`src/rtl/alu_share_arbiter_pkg.sv`:
```
// Shared ALU definitions: control codes, arbiter FSM states and the
// legal-opcode test used by the illegal-op check (ALU_ILLEGAL_OP_CHECK_EN).
package alu_pkg;

    localparam logic [3:0] ALU_AND = 4'b0000;
    localparam logic [3:0] ALU_OR  = 4'b0001;
    localparam logic [3:0] ALU_ADD = 4'b0010;
    localparam logic [3:0] ALU_SUB = 4'b0110;
    localparam logic [3:0] ALU_SLT = 4'b0111;
    localparam logic [3:0] ALU_NOR = 4'b1100;

    typedef enum logic [1:0] {
        IDLE = 2'd0,
        EXEC = 2'd1,
        RESP = 2'd2
    } alu_fsm_t;

    function automatic logic is_legal_alu_op(input logic [3:0] ctrl);
        case (ctrl)
            ALU_AND, ALU_OR, ALU_ADD, ALU_SUB, ALU_SLT, ALU_NOR: return 1'b1;
            default:                                           return 1'b0;
        endcase
    endfunction

endpackage

```
`src/rtl/alu_share_arbiter_rr_arbiter.sv`:
```
// Combinational round-robin arbiter: first set request at or above ptr,
// wrapping from NUM_REQ-1 back to 0. Outputs one-hot grant and its index.
module rr_arbiter #(
    parameter int NUM_REQ = 2,
    parameter int IDX_W   = 1
) (
    input  logic [NUM_REQ-1:0] req,
    input  logic [IDX_W-1:0]   ptr,
    output logic [NUM_REQ-1:0] grant,
    output logic [IDX_W-1:0]   grant_idx,
    output logic               any
);

    localparam int SW = IDX_W + 1;

    logic [SW-1:0]    sum;
    logic [IDX_W-1:0] cand;

    // Scan farthest-from-ptr first so the candidate nearest ptr overwrites last
    always_comb begin
        grant     = '0;
        grant_idx = '0;
        any       = 1'b0;
        sum       = '0;
        cand      = '0;
        for (int i = NUM_REQ - 1; i >= 0; i--) begin
            sum = {1'b0, ptr} + SW'(i);
            if (sum >= SW'(NUM_REQ))
                sum = sum - SW'(NUM_REQ);
            cand = sum[IDX_W-1:0];
            if (req[cand]) begin
                grant_idx = cand;
                any       = 1'b1;
            end
        end
        if (any)
            grant[grant_idx] = 1'b1;
    end

endmodule

```
`src/rtl/alu_share_arbiter.sv`:
```
// Shares one external ALU among NUM_REQ requesters with round-robin grant.
// One operation in flight: IDLE (grant) -> EXEC (ALU evaluates) -> RESP.
// Optional build macro ALU_ILLEGAL_OP_CHECK_EN: illegal opcodes skip EXEC
// and respond with result 0, zero 1, err 1.
module alu_share_arbiter
    import alu_pkg::*;
#(
    parameter int NUM_REQ = 2,
    parameter int DATA_W  = 32
) (
    input  logic                      clk,
    input  logic                      rst_n,
    input  logic [NUM_REQ-1:0]        req_valid,
    output logic [NUM_REQ-1:0]        req_ready,
    input  logic [NUM_REQ*DATA_W-1:0] req_operand_a,
    input  logic [NUM_REQ*DATA_W-1:0] req_operand_b,
    input  logic [NUM_REQ*4-1:0]      req_ctrl,
    output logic [NUM_REQ-1:0]        rsp_valid,
    input  logic [NUM_REQ-1:0]        rsp_ready,
    output logic [DATA_W-1:0]         rsp_result,
    output logic                      rsp_zero,
    output logic                      rsp_err,
    output logic [DATA_W-1:0]         alu_operand_a,
    output logic [DATA_W-1:0]         alu_operand_b,
    output logic [3:0]                alu_control_signal,
    input  logic [DATA_W-1:0]         alu_result,
    input  logic                      alu_zero
);

    localparam int IDX_W = (NUM_REQ > 1) ? $clog2(NUM_REQ) : 1;

    alu_fsm_t           state;
    logic [IDX_W-1:0]   rr_ptr;
    logic [IDX_W-1:0]   owner;
    logic [IDX_W-1:0]   grant_idx;
    logic [IDX_W-1:0]   next_ptr;
    logic [NUM_REQ-1:0] grant;
    logic               any_valid;
    logic               accept;
    logic               skip_exec;
    logic [DATA_W-1:0]  op_a, op_b, res;
    logic [3:0]         op_ctrl;
    logic               zero;
    logic [DATA_W-1:0]  sel_a, sel_b;
    logic [3:0]         sel_ctrl;

    rr_arbiter #(
        .NUM_REQ (NUM_REQ),
        .IDX_W   (IDX_W)
    ) u_arb (
        .req       (req_valid),
        .ptr       (rr_ptr),
        .grant     (grant),
        .grant_idx (grant_idx),
        .any       (any_valid)
    );

    // Ready is masked by reset so every output reads 0 while rst_n is low
    assign accept    = rst_n && (state == IDLE) && any_valid;
    assign req_ready = accept ? grant : '0;

    assign sel_a    = req_operand_a[grant_idx*DATA_W +: DATA_W];
    assign sel_b    = req_operand_b[grant_idx*DATA_W +: DATA_W];
    assign sel_ctrl = req_ctrl[grant_idx*4 +: 4];

    assign next_ptr = (owner == IDX_W'(NUM_REQ - 1)) ? '0 : owner + IDX_W'(1);

    assign alu_operand_a      = op_a;
    assign alu_operand_b      = op_b;
    assign alu_control_signal = op_ctrl;
    assign rsp_result         = res;
    assign rsp_zero           = zero;

`ifdef ALU_ILLEGAL_OP_CHECK_EN
    logic err;

    // err is re-evaluated on every accept, so a legal op clears it
    always_ff @(posedge clk or negedge rst_n) begin
        if (!rst_n)
            err <= 1'b0;
        else if (accept)
            err <= ~is_legal_alu_op(sel_ctrl);
    end

    assign skip_exec = ~is_legal_alu_op(sel_ctrl);
    assign rsp_err   = err;
`else
    assign skip_exec = 1'b0;
    assign rsp_err   = 1'b0;
`endif

    // Only the owning requester sees a response valid
    always_comb begin
        rsp_valid = '0;
        if (state == RESP)
            rsp_valid[owner] = 1'b1;
    end

    // Grant/latch, ALU capture and response handshake sequencing
    always_ff @(posedge clk or negedge rst_n) begin
        if (!rst_n) begin
            state   <= IDLE;
            rr_ptr  <= '0;
            owner   <= '0;
            op_a    <= '0;
            op_b    <= '0;
            op_ctrl <= '0;
            res     <= '0;
            zero    <= 1'b0;
        end else begin
            case (state)
                IDLE: begin
                    if (accept) begin
                        op_a    <= sel_a;
                        op_b    <= sel_b;
                        op_ctrl <= sel_ctrl;
                        owner   <= grant_idx;
                        if (skip_exec) begin
                            res   <= '0;
                            zero  <= 1'b1;
                            state <= RESP;
                        end else begin
                            state <= EXEC;
                        end
                    end
                end
                EXEC: begin
                    res   <= alu_result;
                    zero  <= alu_zero;
                    state <= RESP;
                end
                RESP: begin
                    if (rsp_ready[owner]) begin
                        rr_ptr <= next_ptr;
                        state  <= IDLE;
                    end
                end
                default: state <= IDLE;
            endcase
        end
    end

endmodule
```
`config.mk`:
```
export PLATFORM = ihp-sg13g2
export DESIGN_NAME = alu_share_arbiter
export DESIGN_NICKNAME = d
export VERILOG_FILES = /design/src/rtl/alu_share_arbiter_pkg.sv /design/src/rtl/alu_share_arbiter_rr_arbiter.sv /design/src/rtl/alu_share_arbiter.sv
export SDC_FILE = /design/constraint.sdc
export NUM_CORES = 1
export LEC_CHECK = 0
export BUFFER_PORTS_ARGS = -buffer_cell sg13g2_buf_2
export CAP_MARGIN = 0
export CORE_ASPECT_RATIO = 1.4
export CORE_MARGIN = 18
export CORE_UTILIZATION = 48
export CTS_CLUSTER_DIAMETER = 60
export DETAILED_ROUTE_END_ITERATION = 7
export PLACE_DENSITY = 0.83
export SYNTH_ARGS = -nofsm -noshare
export SYNTH_HDL_FRONTEND = slang
export SYNTH_SLANG_ARGS = --single-unit
```
`constraint.sdc`:
```
create_clock -name clk -period 1.1 [get_ports clk]
set_input_delay 0.11 -clock clk [delete_from_list [all_inputs] [get_ports clk]]
set_output_delay 0.11 -clock clk [all_outputs]
set_load 0.02 [all_outputs]
```
* After elaboration in Yosys (flattened, before gate mapping) *
Cells that the tools add are included.

storage, ports and cells
  word-level logic and storage cells = 58
  memory bits (read-only) = 0
  register bits = 105
  bits in latches = 0
  memories kept = 0
  RAM bits = 0
  input bits = 175

cells by class
  equal/unequal tests = 4
  reductions and logical operators = 8
  add/subtract/negate cells = 4
  $lt $le $gt $ge = 8
  multipliers = 0
  shift-type cells = 3
  multiplexer cells = 23
  bitwise gates (word level) = 0
  divide/modulo/power cells = 0

operator list
  operator                                              count
  indexed part select 64 x 7 -> 32 bit                  2
  2-to-1 mux 1 bit                                      15
  2-to-1 mux 2 bit                                      5
  < comparator 1 x 2 -> 1 bit (second input constant)   4
  indexed part select 8 x 4 -> 4 bit                    1
  one-hot mux 2 bit (3 select lines)                    1
  AND reduction 2 bit                                   3
  logical AND 1 bit                                     4
  adder 1 x 1 -> 2 bit (second input constant)          1
  demux 1 bit (select 1 bit)                            2
  equality test 2 x 1 -> 1 bit (second input constant)  1
  equality test 2 bit (second input constant)           1
  >= comparator 1 bit (second input constant)           2
  >= comparator 1 x 2 -> 1 bit (second input constant)  1
  >= comparator 2 bit (second input constant)           1
  zero test 2 bit                                       1
  != test 2 x 1 -> 1 bit (second input constant)        1
  != test 2 bit (second input constant)                 1
  subtractor 1 bit (second input constant)              2
  adder 1 bit (second input constant)                   1

* Depth between registers and ports, before layout *
Gate-level depths: netlist of the first run.

  depth after elaboration = 13
  mapped depth = 7
  mapped depth without buffers = 4

* By module *
A second synthesis of the first run with hierarchy kept.

second synthesis, totals
  cells, all modules = 319
  area total of the unflattened synthesis = 9061.1 µm²

by module, submodules not included
  module             cells an instance  area an instance (µm²)  instances
  alu_share_arbiter  313                9012.1                  1
  rr_arbiter         6                  49.0                    1

* Worst setup path before layout of the first run *
OpenSTA, ideal clock, no wires.

  kind = input to output
  start = input req_valid[0]
  end = output req_ready[0]
  stages = 6
  data arrival time = 730 ps
  required time = 990 ps
  path slack = 260 ps
  cells stage by stage = buf_8 > inv_4 > o21ai_1 > buf_8 > buf_16 > nor2b_1

between the ends
  longest elaborated chain between the ends = 10
  elaborated cells on any way between the ends = 16
  classes of those cells = order compare (2); mux (12); reduce/logical (2)

RTL lines
  what                                                                                      line                                text
  start, declared                                                                           alu_share_arbiter.sv:13             input logic [NUM_REQ-1:0] req_valid,
  2-to-1 mux 1 bit (not written as such) (2 in a row)                                       alu_share_arbiter_rr_arbiter.sv:31  if (req[cand]) begin
  2-to-1 mux 1 bit (2 in a row)                                                             alu_share_arbiter_rr_arbiter.sv:31
  < comparator 1 x 2 -> 1 bit (not written as such) or >= comparator 1 bit (tied branches)  alu_share_arbiter_rr_arbiter.sv:37  grant[grant_idx] = 1'b1;
  logical AND 1 bit (not written as such)                                                   alu_share_arbiter_rr_arbiter.sv:37
  2-to-1 mux 1 bit (not written as such)                                                    alu_share_arbiter_rr_arbiter.sv:37
  demux 1 bit (select 1 bit)                                                                alu_share_arbiter_rr_arbiter.sv:37
  2-to-1 mux 2 bit                                                                          alu_share_arbiter_rr_arbiter.sv:36  if (any)
  2-to-1 mux 2 bit (*)                                                                      alu_share_arbiter.sv:60             assign req_ready = accept ? grant : '0;
  end, declared                                                                             alu_share_arbiter.sv:14             output logic [NUM_REQ-1:0] req_ready,

Every way passes the cells marked *; elsewhere a longest branch is shown, timed or not. The select of a mux whose other input is x is not followed.

* Worst setup path after layout of the first run *
  start = register rr_ptr
  end = output req_ready[0]

between the ends
  longest elaborated chain between the ends = 13
  elaborated cells on any way between the ends = 23
  classes of those cells = add/sub (3); order compare (4); mux (14); reduce/logical (2)

RTL lines
  what                                                                                      line                                                                    text
  start, declared                                                                           alu_share_arbiter.sv:33                                                 logic [IDX_W-1:0] rr_ptr;
  start signal, assigned                                                                    alu_share_arbiter.sv:134                                                rr_ptr <= next_ptr;
  adder 1 x 1 -> 2 bit                                                                      alu_share_arbiter_rr_arbiter.sv:27                                      sum = {1'b0, ptr} + SW'(i);
  >= comparator 2 bit or subtractor 1 bit (tied branches)                                   alu_share_arbiter_rr_arbiter.sv:28, alu_share_arbiter_rr_arbiter.sv:29
  2-to-1 mux 1 bit                                                                          alu_share_arbiter_rr_arbiter.sv:28                                      if (sum >= SW'(NUM_REQ))
  2-to-1 mux 1 bit (not written as such) (2 in a row)                                       alu_share_arbiter_rr_arbiter.sv:31
  2-to-1 mux 1 bit (2 in a row)                                                             alu_share_arbiter_rr_arbiter.sv:31
  < comparator 1 x 2 -> 1 bit (not written as such) or >= comparator 1 bit (tied branches)  alu_share_arbiter_rr_arbiter.sv:37
  logical AND 1 bit (not written as such)                                                   alu_share_arbiter_rr_arbiter.sv:37
  2-to-1 mux 1 bit (not written as such)                                                    alu_share_arbiter_rr_arbiter.sv:37
  demux 1 bit (select 1 bit)                                                                alu_share_arbiter_rr_arbiter.sv:37
  2-to-1 mux 2 bit                                                                          alu_share_arbiter_rr_arbiter.sv:36
  2-to-1 mux 2 bit (*)                                                                      alu_share_arbiter.sv:60

Marks and branches as above.

==> results of run 1 <==
[flip-flops by register name, summed over array words and instances, names as in the netlist]
| register | count |
|---|---|
| alu_control_signal | 4 |
| alu_operand_a | 32 |
| alu_operand_b | 32 |
| owner | 1 |
| rr_ptr | 1 |
| rsp_result | 32 |
| rsp_zero | 1 |
| state | 2 |
[what timing repair did]
action,4_1_cts,5_1_grt
hold endpoints to repair,13,5
setup endpoints to repair,2,48
pin swaps,2,6
hold buffers,13,5
resized for setup,9,13
setup buffers,5,5
[where the power goes]
part / switching, mW / internal (mW)
clock network: 1.09 / 2.19
logic: 3.11 / 2.39
registers: 0.660 / 7.66
[worst paths after layout]
| kind | startpoint | to | slack (ns) | cells after the start |
|---|---|---|---|---|
| max | rr_ptr | req_ready[0] | -0.01 | 5 |
| min | alu_result[27] | rsp_result[27] | 0.02 | 2 |
| max reg2reg | rr_ptr | alu_operand_b[10] | 0.01 | 6 |
| min reg2reg | alu_operand_b[7] | alu_operand_b[7] | 0.30 | 2 |
| max in group asynchronous | rst_n | alu_operand_b[21] | 0.51 | 3 |
| min in group asynchronous | rst_n | rsp_result[14] | 0.18 | 2 |
[layer usage]
metal	part of all wire (%)	GRT usage [%]	up-vias	wire length, µm
Metal1	-	-	2499	-
Metal4	2.9	0.2127	0	777
Metal5	0	0	-	0
Metal2	55	30.34	2399	14690
Metal3	42	16.34	168	11090
[cell families (layout without fill, tap and decap cells)]
family | after synthesis | after routing | share of synthesized area, %
AOI/OAI and AO/OA | 143 | 143 | 15.34
buffers and inverters | 116 | 490 | 12.26
DFF | 105 | 105 | 55.34
and+or+nand+nor | 81 | 81 | 10.54
muxes | 33 | 33 | 6.442
other | 1 | 1 | 0.07809
[per-stage QoR]
| stage | setup slack, ns | hold WS, ns | setup TNS, ns |
|---|---|---|---|
| floorplan | 0.2596 | 0.2070 | 0 |
| global placement | 0.09067 | 0.2840 | 0 |
| detailed placement | 0.02460 | 0.2878 | 0 |
| CTS | -0.05175 | 0.0009319 | -0.07392 |
| global route | -0.09682 | -0.001005 | -1.386 |
| finish | -0.01250 | 0.01971 | -0.02352 |
[area by class of cell]
type	instances	area (µm²)	share of cell area, %
Clock inverter	7	38.10	0.2907
Clock buffer	17	749.3	5.718
Inverter	71	391.9	2.990
Sequential cell	105	5149	39.29
Multi-Input combinational cell	257	3014	23.00
Timing Repair Buffer	395	3756	28.66
Tie cell	1	7.258	0.05538
[synth_stat cells (all sizes together)]
| cell | n |
|---|---|
| a21o | 2 |
| or2 | 1 |
| nand2b | 1 |
| tielo | 1 |
| a22oi | 68 |
| buf | 45 |
| nor2b | 3 |
| mux2 | 33 |
| a21oi | 1 |
| dfrbpq | 105 |
| nand3b | 68 |
| inv | 71 |
| nand3 | 1 |
| nor2 | 3 |
| and2 | 2 |
| nand2 | 2 |
| o21ai | 72 |
[worst max-delay path: cells and delay by family (launching register included)]
kind	cells	cell delay, ns
AO/OA/AOI/OAI	1	0.12
buffers and inverters	3	0.31
flip-flops	1	0.19
AND/OR/NAND/NOR	1	0.09
==> reports/metrics.yaml, run 1 <==
status: "finished with violations"
violations: "fanout limit, setup timing"
power.density_mw_per_mm2: 1305
drc: 0
cp_max_fo: 4
netlist_instances: 479
antenna_found_initial: 0
finalCritPeriodShare_pct: 101.1
place_congestion: 0.6158
critical_path_class: "reg2out"
crit_arrival_ns: 1.00
synth.distinct_cells: 23
dr.pass1.iters: 4
hp-class: "in2reg"
rsz0062_at_grt: "true"
drv_cap: 0
layout_commonest_cell: "buf_2"
max-slew-margin-rel_pct: 90.37
routedWlPerCell_um: 31.13
leakage_nw: 486.2
netlist.top_cell.by_area: "dfrbpq_1"
num_tap_cells: 0
yosysTopAreaCellShare_pct: 55.34
finish.utilization_pct: 68.84
cts.sinks: 105
num_rows: 43
cp_slowest_stage_delay_ns: 0.19
syn_area_per_cell_um2: 19.41
insertedDiodeCount: 0
start_util_pct: 48.84
overflow: 0
drive_gt1_share_pct: 39.16
die_w_um: 153.6
ios: 281
setup_violations: 2
clk_path_buf_depth: 2
drt-initial-drc-count: 296
vdd_drop_max_v: 0.01786
grt_pass1_wl_um: 38260
hold_viol: 0
yosysWarnings: 1
die-area_mm2: 0.03083
clock_skew_ns: 0.005018
tightest_slew_ns: 0.2413
viasPerCell: 5.939
place_area_mm2: 0.01186
synthTopCellsByArea: "dfrbpq_1 (55%), nand3b_1 (9.3%), a22oi_1 (7.9%)"
fmax_ghz: 0.8989
htree_levels: 4
postRouteAntennaNets: 0
dp.cells: 801
nets: 1023
num_vias: 5066
required_ns: 0.99
layout_common_cells: "buf_2 (292), dfrbpq_1 (102), inv_1 (77), o21ai_1 (72)"
core-area_mm2: 0.01904
clk_pin_slew_worst_paths_ns: 0.03
nFillCells: 865
drv_fanout: 1
grt_usage_pct: 11.25
insertion_delay_ns: 0.29
portBuffers: 279
syn_nets: 654
routed_wl_um: 26560
min_period_ns: 1.112
syn_area_mm2: 0.009297
end_kind: "output port"
root_buffer: "buf_8"
fin_area_mm2: 0.01311
crit_chain: "o21ai_1 > buf_4 > buf_8 > nor2b_2 > buf_2"
layout.cells.non_filler: 853
grt_pass1_vias: 5115
p_total_mw: 17.10
syn_to_final_growth_pct: 40.96
dieHeight_um: 200.7
yosysSeqAreaShare_pct: 55.34
crit_slowest_cell: "dfrbpq_2"
dpl.hpwl_um: 21410
maxSlewViolCount: 0
startpoint_type: "register"
grt_start_max_net_pins: 17
fin_ws_ns: -0.01250
cts_inserted_buffers: 17
ys_ff_latch: 105
cts_tree: "built"
(Power assumes the default switching activity.)
==> inputs of run 2 (changes only) <==
Settings changed: HOLD_SLACK_MARGIN from default to 0.02.
==> run 2 against run 1 <==
Effect of this change:
- setup slack improved by 0.0013 ns
- first-iteration DRC count increased by 0.34%
- combinational power grew 0.9%
- hold slack better by 0.022 ns
- non-clock buffer count up 14
- final area up 1.7%
- the run still ends with fanout limit, setup timing unresolved
- fmax rose by 0.11%
- clock skew shrank 0.00063 ns
- sequential cell count did not move
- clock-buffer cell count did not move
- critical path type unchanged
- critical path depth did not move
==> reports/metrics.yaml, run 2 (same netlist as run 1, synthesis figures left out) <==
htree_levels: 4  # unchanged
layout_common_cells: "buf_2 (292), dfrbpq_1 (102), inv_1 (77), o21ai_1 (72)"
required_ns: 0.99  # about the same
maxSlewViolCount: 0  # unchanged
clock_skew_ns: 0.004385  # -0.0006333 ns
nFillCells: 835  # -3.5%
drv_cap: 0  # unchanged
drt-initial-drc-count: 297  # +0.34%
syn_to_final_growth_pct: 43.42
fin_ws_ns: -0.01123  # +0.001265 ns
violations: "fanout limit, setup timing"
nets: 1037  # +1.4%
root_buffer: "buf_8"
clk_path_buf_depth: 2  # unchanged
num_tap_cells: 0  # unchanged
seq_power_share_pct: 48.6  # about the same
num_rows: 43  # unchanged
drv_fanout: 1  # unchanged
vdd_drop_max_v: 0.01905  # +6.7%
rsz0062_at_grt: "true"
power.density_mw_per_mm2: 1288  # -1.2%
p_int_mw: 12.27  # +0.21%
hp-class: "in2reg"
portBuffers: 279  # unchanged
regArea_mm2: 0.005149  # unchanged
dieHeight_um: 200.7  # unchanged
multiInputGateArea_mm2: 0.003014  # unchanged
grt_pass1_vias: 5246  # +2.6%
setup_violations: 2  # unchanged
leakage_nw: 480.7  # -1.1%
die_w_um: 153.6  # unchanged
hold_viol: 0  # unchanged
drc: 0  # unchanged
grt_usage_pct: 11.76  # +0.51 points
postRouteAntennaNets: 0  # unchanged
end_kind: "output port"
cts.sinks: 105  # unchanged
insertion_delay_ns: 0.29  # about the same
ios: 281  # unchanged
drive_gt1_share_pct: 38.52  # -0.63 points
finalCritPeriodShare_pct: 101.0  # -0.12 points
place_congestion: 0.6158  # unchanged
layout_commonest_cell: "buf_2"
critical_path_class: "reg2out"
overflow: 0  # unchanged
fmax_ghz: 0.8999  # +0.11%
grt_pass1_wl_um: 39940  # +4.4%
cts_tree: "built"
crit_arrival_ns: 1.00  # about the same
start_util_pct: 48.84  # unchanged
routed_wl_um: 27570  # +3.8%
grt_start_max_net_pins: 17  # unchanged
clk_pin_slew_worst_paths_ns: 0.03  # about the same
cp_max_fo: 4  # unchanged
tightest_slew_ns: 0.2501  # +0.008729 ns
antenna_found_initial: 0  # unchanged
min_period_ns: 1.111  # -0.001265 ns
startpoint_type: "register"
die-area_mm2: 0.03083  # unchanged
status: "finished with violations"
fin_hold_ws_ns: 0.04173  # +0.02202 ns
num_vias: 5204  # +2.7%
finish.utilization_pct: 70.04  # +1.2 points
comb_power_share_pct: 32.3  # about the same
sw_frac_of_total_pct: 28.56  # +0.19 points
max-slew-margin-rel_pct: 90.03  # -0.35 points
viasPerCell: 6.002  # +1.1%
dr.pass1.iters: 5  # +1
routedWlPerCell_um: 31.80  # +2.1%
core-area_mm2: 0.01904  # unchanged
insertedDiodeCount: 0  # unchanged
cts_inserted_buffers: 17  # unchanged
dpl.hpwl_um: 21410  # unchanged
clock_power_share_pct: 19.2  # about the same
p_switching_mw: 4.907  # +1.1%
[run 2: cell types whose count changed in the layout (fill, tap and decap cells not counted)]
cell           before  now
dlygate4sd3_1      18   32
[run 2: final timing paths]
| check | from | end | slack [ns] | cells past startpoint |
|---|---|---|---|---|
| max reg2reg | rr_ptr | alu_operand_b[10] | 0 | 6 |
| max in group asynchronous | rst_n | alu_operand_b[21] | 0.52 | 3 |
| min | alu_result[2] | rsp_result[2] | 0.04 | 2 |
| min in group asynchronous | rst_n | rsp_result[21] | 0.19 | 2 |
| max | rr_ptr | req_ready[0] | -0.01 | 5 |
| min reg2reg | alu_operand_b[7] | alu_operand_b[7] | 0.30 | 2 |
[run 2: power groups by stage]
| stage | Sequential, mW | Clock [mW] | Combinational, mW |
|---|---|---|---|
| 3_3_place_gp | 8.24 | 0 | 5.16 |
| 2_1_floorplan | 9.25 | 0 | 1.96 |
| 5_1_grt | 8.47 | 3.46 | 5.92 |
| 4_1_cts | 8.30 | 3.32 | 5.43 |
| 3_5_place_dp | 8.32 | 0 | 5.30 |
| 6_report | 8.34 | 3.29 | 5.55 |
[run 2: final cells by class]
class	count	area share (%)
Clock buffer	17	5.620
Tie cell	1	0.05443
Multi-Input combinational cell	257	22.60
Timing Repair Buffer	409	29.88
Sequential cell	105	38.62
Clock inverter	7	0.2858
Inverter	71	2.939
[run 2: critical path, cell delays in order, from the launching register on]
cell and delay, ns:
dfrbpq_2 0.19, o21ai_1 0.12, buf_4 0.14, buf_8 0.07, nor2b_2 0.09, buf_2 0.10
[run 2: timing repair]
item / CTS / global route
gates resized for setup: 9 / 13
hold endpoints to repair: 31 / 1
cloned: 0 / 0
pin swaps: 2 / 6
hold buffers: 31 / 1
setup endpoints to repair: 2 / 48
setup buffers: 5 / 5
[run 2: metal layers]
layer   track usage (%)  wire [µm]  vias up
Metal3            16.90      11370      188
Metal2            31.98      15020     2488
Metal5                0          0        -
Metal1                -          -     2528
Metal4           0.2127       1178        0
[run 2: per-stage QoR]
stage	setup TNS, ns	total power [mW]	instances	instance area (µm²)	worst slack (ns)
after detailed placement	0	13.62	801	11860	0.02460
after CTS	-0.07392	17.05	861	13230	-0.05175
final	-0.02164	17.18	867	13330	-0.01123
after global placement	0	13.40	801	11860	0.09067
after floorplan	0	11.21	479	9297	0.2596
after global routing	-1.507	17.85	867	13330	-0.09712
